**config.mk**
```make
export PLATFORM = ihp-sg13g2
export DESIGN_NAME = sysid_info_slave
export DESIGN_NICKNAME = d
export VERILOG_FILES = /design/src/rtl/sysid_info_slave_pkg.sv /design/src/rtl/sysid_uptime_counter.sv /design/src/rtl/sysid_info_slave.sv
export SDC_FILE = /design/constraint.sdc
export NUM_CORES = 1
export LEC_CHECK = 0
export BUFFER_PORTS_ARGS = -buffer_cell sg13g2_buf_2
export CAP_MARGIN = 10
export CORE_ASPECT_RATIO = 0.6
export CORE_UTILIZATION = 60
export DETAILED_ROUTE_END_ITERATION = 16
export PLACE_DENSITY = 0.84
export SLEW_MARGIN = 0
export SYNTH_ARGS = -nofsm -noshare
export SYNTH_HDL_FRONTEND = slang
export SYNTH_SLANG_ARGS = --single-unit
export TNS_END_PERCENT = 10
```
**constraint.sdc**
```tcl
create_clock -name clock -period 2.6 [get_ports clock]
set_clock_uncertainty 0.15 [all_clocks]
set_input_delay 0.39 -clock clock [delete_from_list [all_inputs] [get_ports clock]]
set_output_delay 0.39 -clock clock [all_outputs]
set_load 0.005 [all_outputs]
```
**src/rtl/sysid_info_slave_pkg.sv**
```systemverilog
// Shared word map, register bit positions and reset values for the
// system-ID information slave.
package sysid_info_slave_pkg;

  // Word offsets on the 3-bit address bus
  localparam logic [2:0] ADDR_ID        = 3'd0;
  localparam logic [2:0] ADDR_TIMESTAMP = 3'd1;
  localparam logic [2:0] ADDR_UPTIME_LO = 3'd2;
  localparam logic [2:0] ADDR_UPTIME_HI = 3'd3;
  localparam logic [2:0] ADDR_SCRATCH   = 3'd4;
  localparam logic [2:0] ADDR_CONTROL   = 3'd5;
  localparam logic [2:0] ADDR_STATUS    = 3'd6;

  // CONTROL bit positions
  localparam int unsigned CTRL_EN_BIT   = 0;
  localparam int unsigned CTRL_CLR_BIT  = 1;
  localparam int unsigned CTRL_LOCK_BIT = 2;

  // STATUS bit positions
  localparam int unsigned STAT_OVF_BIT  = 0;
  localparam int unsigned STAT_PERR_BIT = 1;

  // CONTROL comes out of reset with the counter running, unlocked
  localparam logic [31:0] CTRL_RESET = 32'h0000_0001;

endpackage

```
**src/rtl/sysid_uptime_counter.sv**
```systemverilog
// Free-running uptime counter with enable, synchronous clear and an
// overflow pulse in the cycle the counter wraps from all-ones to zero.
module sysid_uptime_counter #(
  parameter int unsigned CNT_W = 48
) (
  input  logic             clock,
  input  logic             reset_n,
  input  logic             en,
  input  logic             clr,
  output logic [CNT_W-1:0] count,
  output logic             ovf
);

  // Wrap happens on the edge where an enabled, non-cleared count is all-ones
  assign ovf = en & ~clr & (count == '1);

  // Count state: clear has priority over increment; natural wrap at all-ones
  always_ff @(posedge clock or negedge reset_n) begin
    if (!reset_n) begin
      count <= '0;
    end else if (clr) begin
      count <= '0;
    end else if (en) begin
      count <= count + CNT_W'(1);
    end
  end

endmodule

```
**src/rtl/sysid_info_slave.sv**
```systemverilog
// Memory-mapped system-ID slave: ID, build timestamp, uptime counter with
// HI-word shadow, scratch register, control and sticky status, behind a
// fully pipelined fixed-latency read path.
module sysid_info_slave
  import sysid_info_slave_pkg::*;
#(
  parameter logic [31:0] ID_VALUE     = 32'd7,
  parameter logic [31:0] TIMESTAMP    = 32'd1381349107,
  parameter int unsigned CNT_W        = 48,
  parameter int unsigned READ_LATENCY = 1
) (
  input  logic        clock,
  input  logic        reset_n,
  input  logic [2:0]  address,
  input  logic        chipselect,
  input  logic        read,
  input  logic        write,
  input  logic [31:0] writedata,
  output logic [31:0] readdata,
  output logic        readdatavalid
);

  logic             rd_acc;
  logic             wr_acc;
  logic             rw_conflict;
  logic             status_w1c;

  logic [CNT_W-1:0] count;
  logic             cnt_ovf;

  logic [31:0]      shadow_hi;
  logic [31:0]      scratch;
  logic             ctrl_en;
  logic             ctrl_clr;
  logic             ctrl_lock;
  logic             st_ovf;
  logic             st_perr;

  logic [31:0]      rd_mux;
  logic [READ_LATENCY-1:0] vld_pipe;
  logic [31:0]      dat_pipe [READ_LATENCY];

  // A simultaneous read and write performs the read and drops the write
  assign rd_acc      = chipselect & read;
  assign rw_conflict = chipselect & read & write;
  assign wr_acc      = chipselect & write & ~read;
  assign status_w1c  = wr_acc & (address == ADDR_STATUS);

  sysid_uptime_counter #(
    .CNT_W (CNT_W)
  ) u_counter (
    .clock   (clock),
    .reset_n (reset_n),
    .en      (ctrl_en),
    .clr     (ctrl_clr),
    .count   (count),
    .ovf     (cnt_ovf)
  );

  // Read mux: register values as they stand before this cycle's write
  always_comb begin
    rd_mux = '0;
    case (address)
      ADDR_ID:        rd_mux = ID_VALUE;
      ADDR_TIMESTAMP: rd_mux = TIMESTAMP;
      ADDR_UPTIME_LO: rd_mux = count[31:0];
      ADDR_UPTIME_HI: rd_mux = shadow_hi;
      ADDR_SCRATCH:   rd_mux = scratch;
      ADDR_CONTROL: begin
        rd_mux[CTRL_EN_BIT]   = ctrl_en;
        rd_mux[CTRL_LOCK_BIT] = ctrl_lock;
      end
      ADDR_STATUS: begin
        rd_mux[STAT_OVF_BIT]  = st_ovf;
        rd_mux[STAT_PERR_BIT] = st_perr;
      end
      default:        rd_mux = '0;
    endcase
  end

  // Register file: shadow capture, scratch, control and sticky status
  always_ff @(posedge clock or negedge reset_n) begin
    if (!reset_n) begin
      shadow_hi <= '0;
      scratch   <= '0;
      ctrl_en   <= CTRL_RESET[CTRL_EN_BIT];
      ctrl_clr  <= CTRL_RESET[CTRL_CLR_BIT];
      ctrl_lock <= CTRL_RESET[CTRL_LOCK_BIT];
      st_ovf    <= 1'b0;
      st_perr   <= 1'b0;
    end else begin
      ctrl_clr <= 1'b0;
      if (rd_acc && (address == ADDR_UPTIME_LO)) begin
        shadow_hi <= 32'(count[CNT_W-1:32]);
      end
      if (wr_acc) begin
        case (address)
          ADDR_SCRATCH: begin
            if (!ctrl_lock) begin
              scratch <= writedata;
            end
          end
          ADDR_CONTROL: begin
            ctrl_en  <= writedata[CTRL_EN_BIT];
            ctrl_clr <= writedata[CTRL_CLR_BIT];
            if (writedata[CTRL_LOCK_BIT]) begin
              ctrl_lock <= 1'b1;
            end
          end
          default: ;
        endcase
      end
      // Set beats write-1-to-clear in the same cycle
      st_ovf  <= cnt_ovf | (st_ovf & ~(status_w1c & writedata[STAT_OVF_BIT]));
      st_perr <= rw_conflict | (st_perr & ~(status_w1c & writedata[STAT_PERR_BIT]));
    end
  end

  // Read pipeline: data is zeroed in any stage that carries no valid read
  always_ff @(posedge clock or negedge reset_n) begin
    if (!reset_n) begin
      vld_pipe <= '0;
      for (int unsigned i = 0; i < READ_LATENCY; i++) begin
        dat_pipe[i] <= '0;
      end
    end else begin
      vld_pipe[0] <= rd_acc;
      dat_pipe[0] <= rd_acc ? rd_mux : '0;
      for (int unsigned i = 1; i < READ_LATENCY; i++) begin
        vld_pipe[i] <= vld_pipe[i-1];
        dat_pipe[i] <= dat_pipe[i-1];
      end
    end
  end

  assign readdata      = dat_pipe[READ_LATENCY-1];
  assign readdatavalid = vld_pipe[READ_LATENCY-1];

endmodule

```
==> flow_metrics.env, run 1 <==
export IMPL_tightest_slew_ns=0.603
export IMPL_yosys_area_share_xor_xnor_pct=3.61
export IMPL_yosys_warnings=1
export IMPL_holdCritPathClass="primary input to flop"
export IMPL_arrival_ns=2.17
export IMPL_final_core_util_pct=74.9
export IMPL_rr_worst_depth=6
export IMPL_wl_metal2_mm=11.0
export IMPL_outcome="finished, violations left"
export IMPL_synth_top_area_share_pct=58.2
export IMPL_grt_pass1_vias=5074
export IMPL_core_area_mm2=0.0180
export IMPL_area_growth_synth_to_final_pct=19.8
export IMPL_total_power_mw=5.98
export IMPL_dieHeight_um=141
export IMPL_drv_cap=0
export IMPL_slew_headroom_pct=75.9
export IMPL_wl_per_cell_um=32.2
export IMPL_n_fill_cell=665
export IMPL_synth_fp_nets=621
export IMPL_rsz0062_at_grt="false"
export IMPL_via_per_inst=6.87
export IMPL_post_cts_setup_buffers=0
export IMPL_dieArea_mm2=0.0299
export IMPL_drtAntennaViolNets=0
export IMPL_cts_resized=0
export IMPL_cts_sinks=134
export IMPL_highest_layer="Metal5"
export IMPL_final_cell_mix="dfrbpq_1 (134), buf_2 (76), nor2_1 (59), buf_1 (55), mux2_1 (50)"
export IMPL_pwr_density_cell_mw_per_mm2=443
export IMPL_avgSynthCellArea_um2=19.4
export IMPL_rrSetupSlack_ns=0.49
export IMPL_seq_area_frac_synth_pct=58.2
export IMPL_reg2reg_from="u_counter.count[2]"
export IMPL_routed_wl_mm=23.2
export IMPL_synth_area_mm2=0.0113
export IMPL_dr_wl_metal4_mm=1.07
export IMPL_hold_end="ctrl_clr"
export IMPL_synth_seq_cells=134
export IMPL_cts_buffer_depth=3
export IMPL_min_period_over_period_pct=81.1
export IMPL_die_x_um=212
export IMPL_cts_buffers=49
export IMPL_synth_simple_area_share_pct=17.0
export IMPL_drive_gt1_share_pct=17.9
export IMPL_maxSlewViolCount=0
export IMPL_grt_pass1_wl_mm=36.2
export IMPL_cts_tree="done"
export IMPL_path_clk_slew_ns=0.02
export IMPL_timing_rr_end="u_counter.count[29]"
export IMPL_ys_flop_type="dfrbpq_1"
export IMPL_worstSetupPathType="flop to flop"
export IMPL_grtUsageTotal_pct=10.5
export IMPL_gr_total_overflow=0
export IMPL_grt_max_degree=17
export IMPL_portBuffers=72
export IMPL_h_tree_depth=5
export IMPL_path_max_fanout=8
export IMPL_syn_inst=581
export IMPL_drt_iter0_markers=373
export IMPL_ioPinCount=73
export IMPL_ys_types=33
export IMPL_diodes=0
export IMPL_synth_compound_area_share_pct=8.38
export IMPL_ir_drop_uv=9860
export IMPL_synth_top_cells_by_area="dfrbpq_1 (58%), mux2_1 (8.0%), nor2_1 (3.8%)"
export IMPL_min_from="writedata[1]"
export IMPL_final_common_cell="dfrbpq_1"
export IMPL_fin_setup_tns_ns=0
export IMPL_yosys_area_top_type="dfrbpq_1"
export IMPL_synth_area_mux_share_pct=8.39
export IMPL_finalSetupViolCount=0
export IMPL_drv_fanout=1
export IMPL_post_dp_hpwl_mm=17.0
export IMPL_num_vias=4943
export IMPL_globalplace_congestion=0.489
export IMPL_fmax_ghz=0.474
export IMPL_nWellTaps=0
export IMPL_layout_nets=755
export IMPL_start_util_pct=62.5
export IMPL_synth_comb_area_leader="simple AND/OR/NAND/NOR gates"
export IMPL_cts_hold_buf=0
export IMPL_cp_start_kind="flop"
export IMPL_rows=27
export IMPL_dr_pass1_iters=5
export IMPL_antenna_found_initial=0
export IMPL_violations="max-fanout violations"
export IMPL_end_kind="flop"
export IMPL_critPathRequiredTime_ns=2.66
export IMPL_holdPathStages=2
export IMPL_min_period_ns=2.11
export IMPL_clk_latency_ns=0.37
export IMPL_drc=0
export IMPL_root_buffer="buf_8"
export IMPL_power_leakage_nw=398
export IMPL_route_metal3_wl_mm=11.0
export IMPL_hold_viol_final=0
-- logic make-up (layout without fill, tap and decap cells) --
logic type                Yosys count  in the layout
AOI/OAI and AO/OA                  96             96
buffers and inverters              66            204
xor gates and xnor gates           28             28
muxes                              51             51
DFF                               134            134
and+or+nand+nor                   206            206
-- metrics by stage --
step	std cells	hold WS (ns)	area [um^2]	setup slack [ns]
floorplan	581	0.111	11300	0.965
global placement	664	0.137	12000	0.561
detailed placement	664	0.140	12000	0.489
CTS	719	0.0226	13500	0.538
global route	719	0.0125	13500	0.402
finish	719	0.0406	13500	0.492
-- worst max path at each step --
stage / from / end / cells past startpoint
3_3_place_gp: address[2] / scratch[5] / 7
4_1_cts: u_counter.count[2] / u_counter.count[29] / 6
5_1_grt: u_counter.count[2] / u_counter.count[29] / 6
3_5_place_dp: address[2] / scratch[25] / 7
6_report: u_counter.count[2] / u_counter.count[29] / 6
2_1_floorplan: address[1] / shadow_hi[11] / 8
-- report_power, final --
group / internal [mW] / switching, mW
clock network: 1.83 / 0.766
registers: 3.02 / 0.0897
logic: 0.138 / 0.146
-- cell type report --
cell class	count	area (um^2)	share of cell area, %
flip-flops and latches	134	6560	48.6
multi-input cells	381	4220	31.2
clock buffers	49	1500	11.1
repair buffers	131	1090	8.06
inverters	18	98.0	0.725
clock inverters	6	32.7	0.242
-- flip-flops by register name, indices dropped and copies added (netlist names) --
register	cells
shadow_hi	16
ctrl_clr	1
ctrl_lock	1
readdatavalid	1
u_counter.count	48
st_ovf	1
st_perr	1
readdata	32
scratch	32
ctrl_en	1
-- per-layer routing --
layer	track usage, %	vias up
Metal1	-	2419
Metal2	24.9	2333
Metal3	17.5	184
Metal4	0.470	7
Metal5	0	-
-- Yosys cell counts, types with 2 or more instances --
library cell,number
dfrbpq_1,134
nor2_1,59
mux2_1,50
buf_1,37
a21oi_1,36
a22oi_1,30
nand2_1,26
o21ai_1,26
nand3_1,23
inv_1,18
nand4_1,18
xor2_1,17
or3_1,16
nand2b_1,12
xnor2_1,11
buf_2,8
nor2b_1,8
and2_1,7
and4_1,7
or2_1,7
nor3_1,6
nor4_1,5
and3_1,4
nand3b_1,3
a221oi_1,2
buf_4,2
nor4_2,2
or4_1,2
-- worst max-delay path, stage by stage, from the launching register on --
cell	delay (ns)
dfrbpq_1	0.23
nand4_1	0.46
or3_1	0.28
or4_1	0.34
buf_1	0.19
or3_1	0.19
a21oi_1	0.11
(Power assumes the default switching activity.)
==> run 2: changes to the inputs <==
--- a/config.mk
+++ b/config.mk
@@ -8,9 +8,9 @@
 export BUFFER_PORTS_ARGS = -buffer_cell sg13g2_buf_2
 export CAP_MARGIN = 10
 export CORE_ASPECT_RATIO = 0.6
-export CORE_UTILIZATION = 60
+export CORE_UTILIZATION = 58
 export DETAILED_ROUTE_END_ITERATION = 16
-export PLACE_DENSITY = 0.84
+export PLACE_DENSITY = 0.82
 export SLEW_MARGIN = 0
 export SYNTH_ARGS = -nofsm -noshare
 export SYNTH_HDL_FRONTEND = slang
==> constraint.sdc (replaced) <==
create_clock -name clock -period 2.2 [get_ports clock]
set_clock_uncertainty 0.15 [all_clocks]
set_input_delay 0.33 -clock clock [delete_from_list [all_inputs] [get_ports clock]]
set_output_delay 0.33 -clock clock [all_outputs]
set_load 0.005 [all_outputs]
==> run 2 against run 1 <==
The run still ends with max-fanout violations unresolved. Maximum frequency is 10% higher. Setup slack worse by 0.21 ns. Flip-flop and latch count stayed put. Non-clock buffer count is 32 higher. Global-route usage is 0.13 points higher. Total power is 19% higher. Combinational power is 32% higher. Register-to-register slack worse by 0.21 ns.
==> flow_metrics.env, run 2 (same netlist as run 1, synthesis figures left out) <==
export IMPL_fmax_ghz=0.522
export IMPL_worstSetupPathType="flop to flop"
export IMPL_nWellTaps=0
export IMPL_root_buffer="buf_8"
export IMPL_min_period_ns=1.92
export IMPL_ioPinCount=73
export IMPL_via_per_inst=6.85
export IMPL_outcome="finished, violations left"
export IMPL_stdcell_count=751
export IMPL_h_tree_depth=5
export IMPL_fin_setup_tns_ns=0
export IMPL_gr_total_overflow=0
export IMPL_worst_slack_ns=0.284
export IMPL_globalplace_congestion=0.482
export IMPL_final_cell_mix="dfrbpq_1 (134), buf_2 (76), nor2_1 (59), buf_1 (56), mux2_1 (50)"
export IMPL_tightest_slew_ns=0.575
export IMPL_cts_buffers=49
export IMPL_drive_gt1_share_pct=17.7
export IMPL_cts_tree="done"
export IMPL_regMostFlops="u_counter.count"
export IMPL_p_int_mw=5.92
export IMPL_slew_headroom_pct=77.1
export IMPL_dieArea_mm2=0.0307
export IMPL_cts_resized=0
export IMPL_final_common_cell="dfrbpq_1"
export IMPL_ir_drop_uv=5810
export IMPL_cts_buffer_depth=3
export IMPL_seqPwrFrac_pct=51.6
export IMPL_grt_pass1_wl_mm=37.0
export IMPL_swShare_pct=16.9
export IMPL_post_dp_hpwl_mm=16.6
export IMPL_power_leakage_nw=441
export IMPL_drtAntennaViolNets=0
export IMPL_cp_start_kind="flop"
export IMPL_core_area_mm2=0.0190
export IMPL_grtUsageTotal_pct=10.6
export IMPL_die_x_um=215
export IMPL_drc=0
export IMPL_portBuffers=72
export IMPL_clk_latency_ns=0.37
export IMPL_end_kind="flop"
export IMPL_layout_nets=787
export IMPL_path_clk_slew_ns=0.03
export IMPL_p_comb_share_pct=5.3
export IMPL_pwr_density_cell_mw_per_mm2=508
export IMPL_grt_max_degree=17
export IMPL_drv_cap=0
export IMPL_wl_per_cell_um=32.3
export IMPL_routed_wl_mm=24.3
export IMPL_holdCritPathClass="primary input to flop"
export IMPL_largest_reg_flops=48
export IMPL_violations="max-fanout violations"
export IMPL_maxSlewViolCount=0
export IMPL_rows=28
export IMPL_hold_viol_final=0
export IMPL_place_ws_ns=0.324
export IMPL_finalSetupViolCount=0
export IMPL_dr_pass1_iters=5
export IMPL_diodes=0
export IMPL_cts_sinks=134
export IMPL_critPathRequiredTime_ns=2.29
export IMPL_path_max_fanout=8
export IMPL_dieHeight_um=143
export IMPL_area_growth_synth_to_final_pct=24.4
export IMPL_rsz0062_at_grt="false"
export IMPL_dpl_cell_count=669
export IMPL_drv_fanout=1
export IMPL_power_switching_mw=1.21
export IMPL_antenna_found_initial=0
export IMPL_arrival_ns=2.01
export IMPL_grt_pass1_vias=5211
export IMPL_start_util_pct=59.3
export IMPL_pwr_share_clk_pct=43.2
export IMPL_min_period_over_period_pct=87.1
export IMPL_drt_iter0_markers=384
export IMPL_num_vias=5146
run 2: cell count changes in the layout (fill, tap and decap cells not counted), sizes merged:
| cell | previous run | this run |
|---|---|---|
| buf | 180 | 185 |
| dlygate4sd3 | 0 | 27 |
run 2: worst max-delay path, stage by stage, from the launching register on:
cell and delay (ns):
dfrbpq_1 0.24, nand4_1 0.31, nor4_2 0.24, buf_1 0.18, buf_1 0.22, nand4_1 0.24
xnor2_1 0.16, nor2_1 0.06
run 2: final timing paths:
check / from / end / slack [ns] / cells past startpoint
max: u_counter.count[4] / u_counter.count[22] / 0.28 / 7
min: writedata[29] / scratch[29] / 0.009 / 2
max reg2reg: u_counter.count[4] / u_counter.count[22] / 0.28 / 7
min reg2reg: shadow_hi[8] / readdata[8] / 0.16 / 2
max in group asynchronous: reset_n / readdata[11] / 1.10 / 4
min in group asynchronous: reset_n / u_counter.count[24] / 0.06 / 1
run 2: timing repair:
| item | CTS | global route |
|---|---|---|
| setup buffers | 0 | 0 |
| endpoints found under the hold margin | 21 | 6 |
| hold buffers | 21 | 6 |
run 2: area by class of cell:
type / instances / area [um^2]
clock buffers: 49 / 1500
clock inverters: 6 / 32.7
fillers: 702 / 4970
inverters: 18 / 98.0
multi-input cells: 381 / 4220
flip-flops and latches: 134 / 6560
repair buffers: 163 / 1610
run 2: metal layers:
metal	track usage (%)	wire (um)	share of wire, %	vias to the layer above
Metal1	-	-	-	2483
Metal3	17.1	11000	45	225
Metal2	26.0	12100	50	2429
Metal4	0.295	1150	4.7	9
Metal5	0.115	102	0.42	-
run 2: per-stage QoR:
step	instance area, um^2	utilization (%)	total power, mW	hold slack (ns)
floorplan	11300	-	3.89	0.111
global placement	12100	63.4	3.99	0.135
detailed placement	12100	63.4	4.02	0.139
CTS	13900	73.3	7.09	0.000255
global route	14000	73.8	7.31	-0.00160
finish	14000	73.8	7.13	0.00861
run 2: power by group through the flow:
stage | logic [mW] | registers [mW] | clock network, mW
3_3_place_gp | 0.312 | 3.68 | 0
4_1_cts | 0.364 | 3.67 | 3.05
2_1_floorplan | 0.237 | 3.65 | 0
5_1_grt | 0.413 | 3.69 | 3.21
6_report | 0.377 | 3.67 | 3.08
3_5_place_dp | 0.333 | 3.69 | 0
==> run 3: changes to the inputs <==
--- a/config.mk
+++ b/config.mk
@@ -5,12 +5,13 @@
 export SDC_FILE = /design/constraint.sdc
 export NUM_CORES = 1
 export LEC_CHECK = 0
+export ABC_AREA = 1
 export BUFFER_PORTS_ARGS = -buffer_cell sg13g2_buf_2
 export CAP_MARGIN = 10
 export CORE_ASPECT_RATIO = 0.6
-export CORE_UTILIZATION = 58
+export CORE_UTILIZATION = 57
 export DETAILED_ROUTE_END_ITERATION = 16
-export PLACE_DENSITY = 0.82
+export PLACE_DENSITY = 0.81
 export SLEW_MARGIN = 0
 export SYNTH_ARGS = -nofsm -noshare
 export SYNTH_HDL_FRONTEND = slang
==> run 3 against run 2 <==
The flow finishes with violations (max-fanout violations, negative setup slack). Total power is 1.9% lower. Flip-flop and latch count stayed put. Clock power is essentially flat. Critical path depth rose by 5. Setup slack got worse by 0.30 ns. First-iteration DRC count fell by 2.3%. Highest routed layer unchanged. Maximum frequency decreased by 13%. Worst hold slack better by 0.0072 ns. Critical path type unchanged. Via count is 1.4% lower. Final area down 2.0%.
==> flow_metrics.env, run 3 <==
export IMPL_place_ws_ns=-0.0302
export IMPL_dieHeight_um=141
export IMPL_synth_top_area_share_pct=61.8
export IMPL_holdCritPathClass="primary input to flop"
export IMPL_regMostFlops="u_counter.count"
export IMPL_grt_pass1_vias=5180
export IMPL_antenna_found_initial=0
export IMPL_rrSetupSlack_ns=-0.01
export IMPL_drive_gt1_share_pct=18.9
export IMPL_final_cell_mix="dfrbpq_1 (124), buf_1 (77), buf_2 (75), inv_1 (72), nor2_1 (65)"
export IMPL_regArea_mm2=0.00658
export IMPL_min_period_over_period_pct=101
export IMPL_grt_pass1_wl_mm=34.5
export IMPL_ir_drop_uv=13200
export IMPL_min_from="writedata[17]"
export IMPL_worst_slack_ns=-0.0126
export IMPL_globalplace_congestion=0.472
export IMPL_ioPinCount=73
export IMPL_yosys_area_top_type="dfrbpq_1"
export IMPL_cp_start_kind="flop"
export IMPL_grt_max_degree=17
export IMPL_routed_wl_mm=22.9
export IMPL_die_x_um=211
export IMPL_dr_pass1_iters=4
export IMPL_rows=27
export IMPL_holdPathStages=2
export IMPL_drt_iter0_markers=375
export IMPL_finalSetupViolCount=2
export IMPL_seq_area_frac_synth_pct=61.8
export IMPL_reg2reg_from="u_counter.count[0]"
export IMPL_post_synth_top_count_cell="dfrbpq_1"
export IMPL_cts_buffer_depth=3
export IMPL_wl_per_cell_um=28.7
export IMPL_drc=0
export IMPL_stdcell_count=797
export IMPL_diodes=0
export IMPL_hold_end="scratch[17]"
export IMPL_critPathRequiredTime_ns=2.28
export IMPL_pwr_density_cell_mw_per_mm2=509
export IMPL_fmax_ghz=0.452
export IMPL_synth_seq_cells=134
export IMPL_final_common_cell="dfrbpq_1"
export IMPL_num_vias=5073
export IMPL_root_buffer="buf_8"
export IMPL_synth_area_mm2=0.0106
export IMPL_cts_tree="done"
export IMPL_end_kind="flop"
export IMPL_dpl_cell_count=697
export IMPL_power_leakage_nw=389
export IMPL_layout_nets=833
export IMPL_ys_types=26
export IMPL_syn_inst=583
export IMPL_violations="max-fanout violations, negative setup slack"
export IMPL_n_fill_cell=657
export IMPL_multi_input_area_mm2=0.00356
export IMPL_grtUsageTotal_pct=10.1
export IMPL_synth_top_cells_by_area="dfrbpq_1 (62%), mux2_1 (5.5%), a21oi_1 (5.1%)"
export IMPL_clk_latency_ns=0.37
export IMPL_core_area_mm2=0.0179
export IMPL_arrival_ns=2.29
export IMPL_nWellTaps=0
export IMPL_dieArea_mm2=0.0297
export IMPL_via_per_inst=6.37
export IMPL_min_period_ns=2.21
export IMPL_maxSlewViolCount=0
export IMPL_cts_sinks=134
export IMPL_rr_worst_depth=12
export IMPL_h_tree_depth=5
export IMPL_path_clk_slew_ns=0.03
export IMPL_start_util_pct=59.2
export IMPL_portBuffers=72
export IMPL_largest_reg_flops=48
export IMPL_tightest_slew_ns=0.388
export IMPL_timing_rr_end="u_counter.count[24]"
export IMPL_rsz0062_at_grt="true"
export IMPL_drv_cap=0
export IMPL_gr_total_overflow=0
export IMPL_whs_ns=0.0158
export IMPL_area_growth_synth_to_final_pct=29.4
export IMPL_outcome="finished, violations left"
export IMPL_slew_headroom_pct=84.5
export IMPL_worstSetupPathType="flop to flop"
export IMPL_ys_flop_type="dfrbpq_1"
export IMPL_yosys_warnings=1
export IMPL_hold_viol_final=0
export IMPL_cts_buffers=49
export IMPL_post_dp_hpwl_mm=16.0
export IMPL_path_max_fanout=5
export IMPL_drtAntennaViolNets=0
export IMPL_avgSynthCellArea_um2=18.2
export IMPL_drv_fanout=1
export IMPL_synth_common_cells="dfrbpq_1 (134), inv_1 (66), nor2_1 (66)"
export IMPL_synth_fp_nets=623
[run 3: cell count changes after synthesis, moves of 18 or more]
cell     before  now
nand2_1      26   55
a21oi_1      36   60
mux2_1       50   32
inv_1        18   66
nor3_1        6   35
[run 3: repair_timing]
item	4_1_cts	5_1_grt
endpoints found under the setup margin	2	10
gates cloned	0	0
pin swaps	0	11
hold endpoints to repair	18	10
setup buffers	1	16
hold buffers	18	10
gates resized for setup	3	16
[run 3: layout make-up]
cell class	instances	share of cell area (%)
clock buffer	49	10.9
clock inverter	6	0.238
inverter	67	2.74
multi-input combinational	361	25.9
sequential	134	47.9
timing repair buffer	180	12.3
[run 3: worst max path at each step]
| stage | slack (ns) | endpoint | from |
|---|---|---|---|
| floorplan | 0.20 | u_counter.count[23] | ctrl_clr |
| global placement | 0.13 | u_counter.count[44] | u_counter.count[18] |
| detailed placement | -0.03 | u_counter.count[44] | u_counter.count[20] |
| CTS | 0.03 | u_counter.count[44] | u_counter.count[20] |
| global route | -0.13 | u_counter.count[24] | ctrl_clr |
| finish | -0.01 | u_counter.count[24] | u_counter.count[0] |
[run 3: critical path, stage by stage (launching register included)]
cell      delay [ns]
dfrbpq_2        0.20
nand2_2         0.06
inv_1           0.04
nand2_2         0.07
nor3_2          0.11
nand4_1         0.18
nor3_2          0.15
nand4_1         0.20
nor3_2          0.17
nand4_1         0.24
nor3_2          0.23
nand4_1         0.19
a21oi_1         0.10
[run 3: logic make-up after synthesis]
logic type	Yosys count	synth area share [%]
simple gates	210	16.7
mux	32	5.47
flops	134	61.8
buf+inv	88	5.14
compound gates	119	10.9
[run 3: routing by layer]
layer | part of all wire (%) | wire length [um] | track usage, % | vias up
Metal2 | 49 | 11200 | 23.3 | 2377
Metal4 | 3.5 | 798 | 0.153 | 6
Metal3 | 47 | 10800 | 17.6 | 165
Metal1 | - | - | - | 2525
Metal5 | 0.18 | 41 | 0 | -
[run 3: through the flow]
stage / util [%] / TNS [ns] / total power, mW / area (um^2)
floorplan: - / 0 / 3.73 / 10600
global placement: 64.5 / 0 / 3.86 / 11600
detailed placement: 64.5 / -0.0302 / 3.87 / 11600
CTS: 74.9 / 0 / 6.94 / 13400
global route: 76.7 / -0.464 / 7.17 / 13700
finish: 76.7 / -0.0222 / 6.99 / 13700
[run 3: where the power goes]
group          switching [mW]  internal (mW)
sequential             0.0853           3.50
combinational           0.200          0.147
clock                   0.905           2.16
